[config.mk]
export PLATFORM = asap7
export DESIGN_NAME = btn_conditioner
export DESIGN_NICKNAME = d
export VERILOG_FILES = /design/src/rtl/btn_pkg.sv /design/src/rtl/sync_2ff.sv /design/src/rtl/btn_conditioner.sv
export SDC_FILE = /design/constraint.sdc
export NUM_CORES = 1
export LEC_CHECK = 0
export BUFFER_PORTS_ARGS = -buffer_cell BUFx2_ASAP7_75t_R
export CAP_MARGIN = 0
export CORE_ASPECT_RATIO = 1.2
export CORE_MARGIN = 1
export CORE_UTILIZATION = 56
export CORNER = TC
export CTS_CLUSTER_DIAMETER = 8
export DETAILED_ROUTE_END_ITERATION = 16
export PLACE_DENSITY = 0.81
export RECOVER_POWER = 100
export SLEW_MARGIN = 20
export SYNTH_ARGS = -nofsm -noshare
export SYNTH_HDL_FRONTEND = slang
export SYNTH_SLANG_ARGS = --single-unit
export TNS_END_PERCENT = 30
[constraint.sdc]
# times in ps, capacitances in fF
create_clock -name clk -period 380 [get_ports clk]
set_input_delay 0 -clock clk [delete_from_list [all_inputs] [get_ports clk]]
set_output_delay 0 -clock clk [all_outputs]
set_load 1 [all_outputs]
[src/rtl/btn_pkg.sv]
// Shared types and 12 MHz default timing for the push-button front end.
package btn_pkg;

  typedef enum logic [1:0] {
    IDLE,
    PRESSED,
    REPEAT
  } btn_state_t;

  localparam int BTN_DEBOUNCE_CYCLES = 240_000;
  localparam int BTN_HOLD_CYCLES     = 6_000_000;
  localparam int BTN_REPEAT_CYCLES   = 1_200_000;

endpackage

[src/rtl/sync_2ff.sv]
// Generic two-flop synchroniser for asynchronous board inputs.
module sync_2ff (
  input  logic clk,
  input  logic rst,
  input  logic d,
  output logic q
);

  logic sync1_q, sync1_d;
  logic sync2_q, sync2_d;

  always_comb begin
    sync1_d = d;
    sync2_d = sync1_q;
  end

  always_ff @(posedge clk) begin
    if (rst) begin
      sync1_q <= 1'b0;
      sync2_q <= 1'b0;
    end else begin
      sync1_q <= sync1_d;
      sync2_q <= sync2_d;
    end
  end

  assign q = sync2_q;

endmodule

[src/rtl/btn_conditioner.sv]
// Push-button conditioner: sync, debounce, press/release events and
// auto-repeat step stream for the digit counter.
module btn_conditioner
  import btn_pkg::*;
#(
  parameter int DEBOUNCE_CYCLES = BTN_DEBOUNCE_CYCLES,
  parameter int HOLD_CYCLES     = BTN_HOLD_CYCLES,
  parameter int REPEAT_CYCLES   = BTN_REPEAT_CYCLES
) (
  input  logic clk,
  input  logic rst,
  input  logic btn_raw,
  output logic btn_level,
  output logic press_pulse,
  output logic release_pulse,
  output logic step_pulse,
  output logic long_hold
);

  localparam int DW = $clog2(DEBOUNCE_CYCLES);
  localparam int HW = $clog2(HOLD_CYCLES);
  localparam int RW = $clog2(REPEAT_CYCLES);
  localparam logic [DW-1:0] DEB_MAX  = DW'(DEBOUNCE_CYCLES - 1);
  localparam logic [HW-1:0] HOLD_MAX = HW'(HOLD_CYCLES - 1);
  localparam logic [RW-1:0] REP_MAX  = RW'(REPEAT_CYCLES - 1);

  logic btn_sync;

  sync_2ff u_sync (
    .clk (clk),
    .rst (rst),
    .d   (btn_raw),
    .q   (btn_sync)
  );

  btn_state_t    state_q, state_d;
  logic [DW-1:0] deb_cnt_q, deb_cnt_d;
  logic [HW-1:0] hold_cnt_q, hold_cnt_d;
  logic [RW-1:0] rep_cnt_q, rep_cnt_d;
  logic          level_q, level_d;
  logic          press_q, press_d;
  logic          release_q, release_d;
  logic          step_q, step_d;
  logic          long_hold_q, long_hold_d;
  logic          rise, fall;

  always_comb begin
    deb_cnt_d = deb_cnt_q;
    level_d   = level_q;
    rise      = 1'b0;
    fall      = 1'b0;
    if (btn_sync == level_q) begin
      deb_cnt_d = '0;
    end else if (deb_cnt_q == DEB_MAX) begin
      level_d   = btn_sync;
      deb_cnt_d = '0;
      rise      = btn_sync;
      fall      = ~btn_sync;
    end else begin
      deb_cnt_d = deb_cnt_q + 1'b1;
    end
  end

  // An accepted fall always beats a coincident hold/repeat expiry.
  always_comb begin
    state_d    = state_q;
    hold_cnt_d = hold_cnt_q;
    rep_cnt_d  = rep_cnt_q;
    press_d    = 1'b0;
    release_d  = 1'b0;
    step_d     = 1'b0;
    unique case (state_q)
      IDLE: begin
        if (rise) begin
          state_d    = PRESSED;
          hold_cnt_d = '0;
          press_d    = 1'b1;
          step_d     = 1'b1;
        end
      end
      PRESSED: begin
        if (fall) begin
          state_d   = IDLE;
          release_d = 1'b1;
        end else if (hold_cnt_q == HOLD_MAX) begin
          state_d   = REPEAT;
          step_d    = 1'b1;
          rep_cnt_d = '0;
        end else begin
          hold_cnt_d = hold_cnt_q + 1'b1;
        end
      end
      REPEAT: begin
        if (fall) begin
          state_d   = IDLE;
          release_d = 1'b1;
        end else if (rep_cnt_q == REP_MAX) begin
          step_d    = 1'b1;
          rep_cnt_d = '0;
        end else begin
          rep_cnt_d = rep_cnt_q + 1'b1;
        end
      end
      default: state_d = IDLE;
    endcase
    long_hold_d = (state_d == REPEAT);
  end

  always_ff @(posedge clk) begin
    if (rst) begin
      state_q     <= IDLE;
      deb_cnt_q   <= '0;
      hold_cnt_q  <= '0;
      rep_cnt_q   <= '0;
      level_q     <= 1'b0;
      press_q     <= 1'b0;
      release_q   <= 1'b0;
      step_q      <= 1'b0;
      long_hold_q <= 1'b0;
    end else begin
      state_q     <= state_d;
      deb_cnt_q   <= deb_cnt_d;
      hold_cnt_q  <= hold_cnt_d;
      rep_cnt_q   <= rep_cnt_d;
      level_q     <= level_d;
      press_q     <= press_d;
      release_q   <= release_d;
      step_q      <= step_d;
      long_hold_q <= long_hold_d;
    end
  end

  assign btn_level     = level_q;
  assign press_pulse   = press_q;
  assign release_pulse = release_q;
  assign step_pulse    = step_q;
  assign long_hold     = long_hold_q;

endmodule

After elaboration in Yosys (flattened, before gate mapping):

Index checks and enable logic that the tools add are counted.

* register bits: 71
* logic and storage cells: 65
* input bits: 3

* muxes and demuxes: 25
* reduce and logical (&&, ||, !) cells: 10
* eq/ne operators: 12
* $add $sub $neg: 3
* bitwise logic cells: 4

Operator list (count)
* 21-bit two-way mux: 4
* 23-bit two-way mux: 3
* 23-bit one-hot mux with 2 select lines: 1
* 21-bit one-hot mux with 2 select lines: 1
* 23-bit by 1-bit adder with 23-bit output (second input constant): 1
* 23-bit == test (second input constant): 1
* 21-bit by 1-bit adder with 21-bit output (second input constant): 1
* 21-bit == test (second input constant): 1
* 18-bit by 1-bit adder with 18-bit output (second input constant): 1
* 18-bit == test (second input constant): 1
* 1-bit two-way mux: 10
* 2-bit != test (second input constant): 5
* 2-bit two-way mux: 4
* 4-bit AND reduction: 2
* 2-bit one-hot mux with 3 select lines: 1
* 2-bit OR reduction: 3
* 2-bit == test (second input constant): 2
* 1-bit inverter: 4
* 2-bit nonzero test: 2
* 1-bit one-hot mux with 3 select lines: 1
* 3-bit OR reduction: 1
* 2-bit by 1-bit == test with 1-bit output (second input constant): 1
* 2-bit zero test: 1
* 2-bit AND reduction: 1
* 1-bit == test: 1

Longest topological paths before layout:

* word-level depth: 6
* depth in mapped cells: 9

By module:

From an unflattened synthesis, not the netlist that was laid out.

* cell total of the unflattened synthesis: 473
* area total of the unflattened synthesis: 58.510 sq um

Modules (own cells, without submodules)
* btn_conditioner: area an instance 57.591 sq um, instances 1, cells an instance 467
* sync_2ff: area an instance 0.919 sq um, instances 1, cells an instance 6

Worst setup path before layout:

No wires, ideal clock.

* kind: register to register
* start point: reg hold_cnt_q[0]
* end point: reg rep_cnt_q[3]
* path slack: -1.3 ps
* data arrival time: 360.1 ps
* path buffers: 3
* data required time: 358.8 ps
* cell stages (with the launch flop): 10
* cells stage by stage: DFFHQNx1 OR4x1 BUFx6f OR4x1 OR5x1 BUFx3 AO21x1 BUFx3 OR4x1 AOI21x1

* cells in the longest elaborated chain, start to end: 3

Ends and longest elaborated chain
* from (decl): RTL line btn_conditioner.sv:38 `logic [HW-1:0] hold_cnt_q, hold_cnt_d;`
* from (signal assigned): RTL line btn_conditioner.sv:123 `hold_cnt_q <= hold_cnt_d;`
* 23-bit == test: RTL line btn_conditioner.sv:85 `end else if (hold_cnt_q == HOLD_MAX) begin`
* 2-bit != test (no line)
* 4-bit AND reduction (no line)
* to (signal assigned): RTL line btn_conditioner.sv:124 `rep_cnt_q <= rep_cnt_d;`
* to (decl): RTL line btn_conditioner.sv:39 `logic [RW-1:0] rep_cnt_q, rep_cnt_d;`

No other way between the ends.
A chain may end at the register's enable or synchronous reset.

Worst setup path in the final report:

* start point: reg deb_cnt_q[0]
* end point: reg hold_cnt_q[6]

* cells in the longest elaborated chain, start to end: 5

Ends and longest elaborated chain
* from (decl): RTL line btn_conditioner.sv:37 `logic [DW-1:0] deb_cnt_q, deb_cnt_d;`
* from (signal assigned): RTL line btn_conditioner.sv:122 `deb_cnt_q <= deb_cnt_d;`
* 18-bit == test *: RTL line btn_conditioner.sv:54 `end else if (deb_cnt_q == DEB_MAX) begin`
* 1-bit two-way mux: RTL line btn_conditioner.sv:54
* 1-bit two-way mux: RTL line btn_conditioner.sv:52 `if (btn_sync == level_q) begin`
* 2-bit != test (no line)
* 4-bit AND reduction (no line) *

Every way passes the cells marked *; elsewhere a longest branch is shown, timed or not.

==> summary.md <==
| Metric | Value |
|---|---|
| Status | finished clean |
| # IOs | 8 |
| Total number of vias | 3,871 |
| Num CTS Buffers | 9 |
| R2R depth | 6 |
| Drt total wl | roughly 960 um |
| DRC | 0 |
| Clk Latency, worst-skew pair | approximately 64 ps |
| Setup TNS | 0 ps |
| Chip width | between 10 and 15 um |
| Register clock-pin slew on the reported worst setup and hold paths | about 33 ps |
| Syn Area/Cell | between 0.1 and 0.15 sq um |
| Post-detail-place hpwl | between 600 and 700 um |
| MaxCap Viol Count | 0 |
| Register area share after synthesis | about 37% |
| DRT iter0 DRCs | 72 |
| Worst EP arrival | 419 ps |
| Max Slew Vio Count | 0 |
| Post-Syn Nets | approximately 420 |
| Hold Path Stages | 5 |
| Core Box Area | ~94 sq um |
| Worst Path Max Fanout | 16 |
| Max Clock Freq | around 2700 MHz |
| Critical R2R Launch | deb_cnt_q[0] |
| Worst Hold End | hold_cnt_q[20] |
| Postcts setup bufs | 0 |
| Crit share post-route | a little over nine tenths |
| Root buf cell | BUFx2 |
| PostCTS Resize Cnt | 0 |
| Worst setup EP type | flip-flop |
| Rows | 39 |
| Most frequent cells in the layout | DFFHQNx1 (70), INVx1 (39), BUFx2 (30) |
| Via/cell ratio | between 7 and 8 |
| HP Class | in -> reg |
| Pwr Total | 0.3426 mW |
| Routed wl M4 | ~52 um |
| RSZ-0062 raised after global routing | no |
| Synth Instances | 418 |
| Gr usage total | under 10% |
| Largest net degree at the start of global routing | 22 |
| Crit Path Category | reg -> reg |
| Antenna Cells | 0 |
| Startpoint types | flip-flop |
| Gr ovfl total | 0 |
| VDD IR max | roughly 2100 uV |
| YS warnings | 1 |
| Pre-Repair DR Iteration Count | 3 |
| Routed Antenna Nets | 0 |
| Die area | 141.0 sq um |
| Sink Count | 70 |
| TritonCTS clock tree | built |
| Clock Tree Buf Depth | 2 |
| Initial Util | 57.77% |
| Avg WL per Cell | approximately 1.8 um |
| Wire length on M3 | a little over 500 um |
| Worst reg2reg setup slack | between 10 and 15 ps |
| Reg-to-Reg End | hold_cnt_q[6] |
| Commonest non-fill, non-tap cell in the layout | DFFHQNx1 |
| P&R area growth vs syn | 7.968% |
| Synth Flop Type | DFFHQNx1 |
| # H-tree levels | 3 |
| Nets@finish | 445 |
| Actual slew at the worst max-slew pin | roughly 110 ps |
| Hold path start | rst |
| Synth cell types | 32 |
| Die Span Y | ~13 um |
| M2 wire length | ~380 um |
| Worst setup path startpoint | deb_cnt_q[0] |
| Final hold vios | 0 |
| CP Data Required Time | ~430 ps |
| Leakage power | ~53 nW |
| Slew headroom | between 60 and 70% |
| Layout cell share with drive strength beyond 1 | between 20% and 30% |
| Pwr Density | a little under 6000 nW/um^2 |
| Count of final setup violators | 0 |
| Vias in the first global route | about 3.7k |
| GPL Wtd Cong | about 0.53 |
| Post-synth ARST share | 0% |
| Clock skew | approximately 6.8 ps |
| Synthesized flop and latch total | 70 |
| Period minus WS final | 366.5 ps |
| Global-route wire length before repair | ~1600 um |
| Port-buffer cells | 7 |
| Final core occ | 62.37% |
| Post-Syn Area | 54.53 sq um |
## cell families after synthesis
kind of cell | after synthesis | synth area share, %
AOI/OAI and AO/OA | 96 | 20.96
xor gates and xnor gates | 10 | 2.941
buffers and inverters | 59 | 6.257
DFF | 70 | 37.43
and+or+nand+nor | 183 | 32.41
## worst max-delay path, cell delays in order, from the launching register on
cell and delay [ps]:
DFFHQNx1 71, OR5x1 72, NOR3x1 23, AND4x1 50
OR3x1 63, AO221x1 51, OA21x2 22
## synth_stat cells, types with 2 or more instances
cell,instances,area share (%)
NOR3x1,6,1.8
AOI22x1,8,2.1
AO21x1,8,1.3
OR2x2,17,2.7
AND5x1,3,0.64
INVx1,39,3.1
OAI21x1,25,5.3
AND2x2,18,2.9
DFFHQNx1,70,37
BUFx2,11,1.5
NOR2x1,11,1.8
AO32x1,4,0.86
AO221x1,2,0.53
OA21x2,20,3.7
NAND3x1,2,0.59
OAI22x1,2,0.53
AND4x1,4,0.75
OA211x2,9,1.9
OR3x1,29,4.7
OR5x1,18,3.9
BUFx3,7,1.1
XOR2x2,6,1.8
AND3x1,23,3.7
AO22x1,8,1.9
BUFx6f,2,0.53
XNOR2x2,4,1.2
AOI211x1,3,0.96
NAND2x1,24,3.9
OR4x1,27,5.1
AOI21x1,6,1.3
## layout make-up
class                           count  area, sq um
Multi-Input combinational cell    289        30.71
Timing Repair Buffer               33        2.654
Tap cell                           78        2.274
Clock inverter                      1      0.07290
Sequential cell                    70        20.41
Clock buffer                       12        1.050
Fill cell                         531        35.52
Inverter                           39        1.706
## sequential cells by signal, summed over array words and instances, names as in the netlist
signal,flops
deb_cnt_q,18
hold_cnt_q,23
u_sync.q,1
long_hold,1
state_q,1
u_sync.sync1_q,1
btn_level,1
release_pulse,1
rep_cnt_q,21
press_pulse,1
step_pulse,1
## worst max-delay path by stage
stage | to | slack, ps | cells after the start
floorplan | hold_cnt_q[20] | 2 | 8
global placement | hold_cnt_q[6] | 22 | 6
detailed placement | hold_cnt_q[6] | 18 | 6
CTS | hold_cnt_q[6] | 12 | 6
global route | hold_cnt_q[6] | 0.7 | 6
finish | hold_cnt_q[6] | 13 | 6
## routing by layer
metal / share of wire, % / track usage, %
M5: 1.8 / 2.560
M6: 0 / 0
M3: 54 / 18.65
M2: 39 / 18.72
M4: 5.4 / 1.790
M7: 0 / 0
## through the flow
stage | setup slack (ps) | hold slack, ps | std cells | instance area, sq um
3_5_place_dp | 17.64 | 22.82 | 502 | 57.33
3_3_place_gp | 22.48 | 22.90 | 502 | 57.33
5_1_grt | 0.6954 | 5.750 | 522 | 58.87
4_1_cts | 12.47 | 6.079 | 522 | 58.96
2_1_floorplan | 1.890 | 6.046 | 418 | 54.59
6_report | 13.48 | 9.854 | 522 | 58.87
## report_power, final
part | total, mW | switching, mW | internal (mW)
clock network | 0.115 | 0.0721 | 0.0431
logic | 0.0103 | 0.00602 | 0.00425
registers | 0.217 | 0.000425 | 0.217
total | 0.343 | 0.0786 | 0.264
## repair_timing
action | 4_1_cts | 5_1_grt
hold buffers | 7 | 0
hold endpoints to repair | 14 | 0
setup endpoints to repair | 0 | 0
Note: power is estimated with default switching activity, not from simulation.
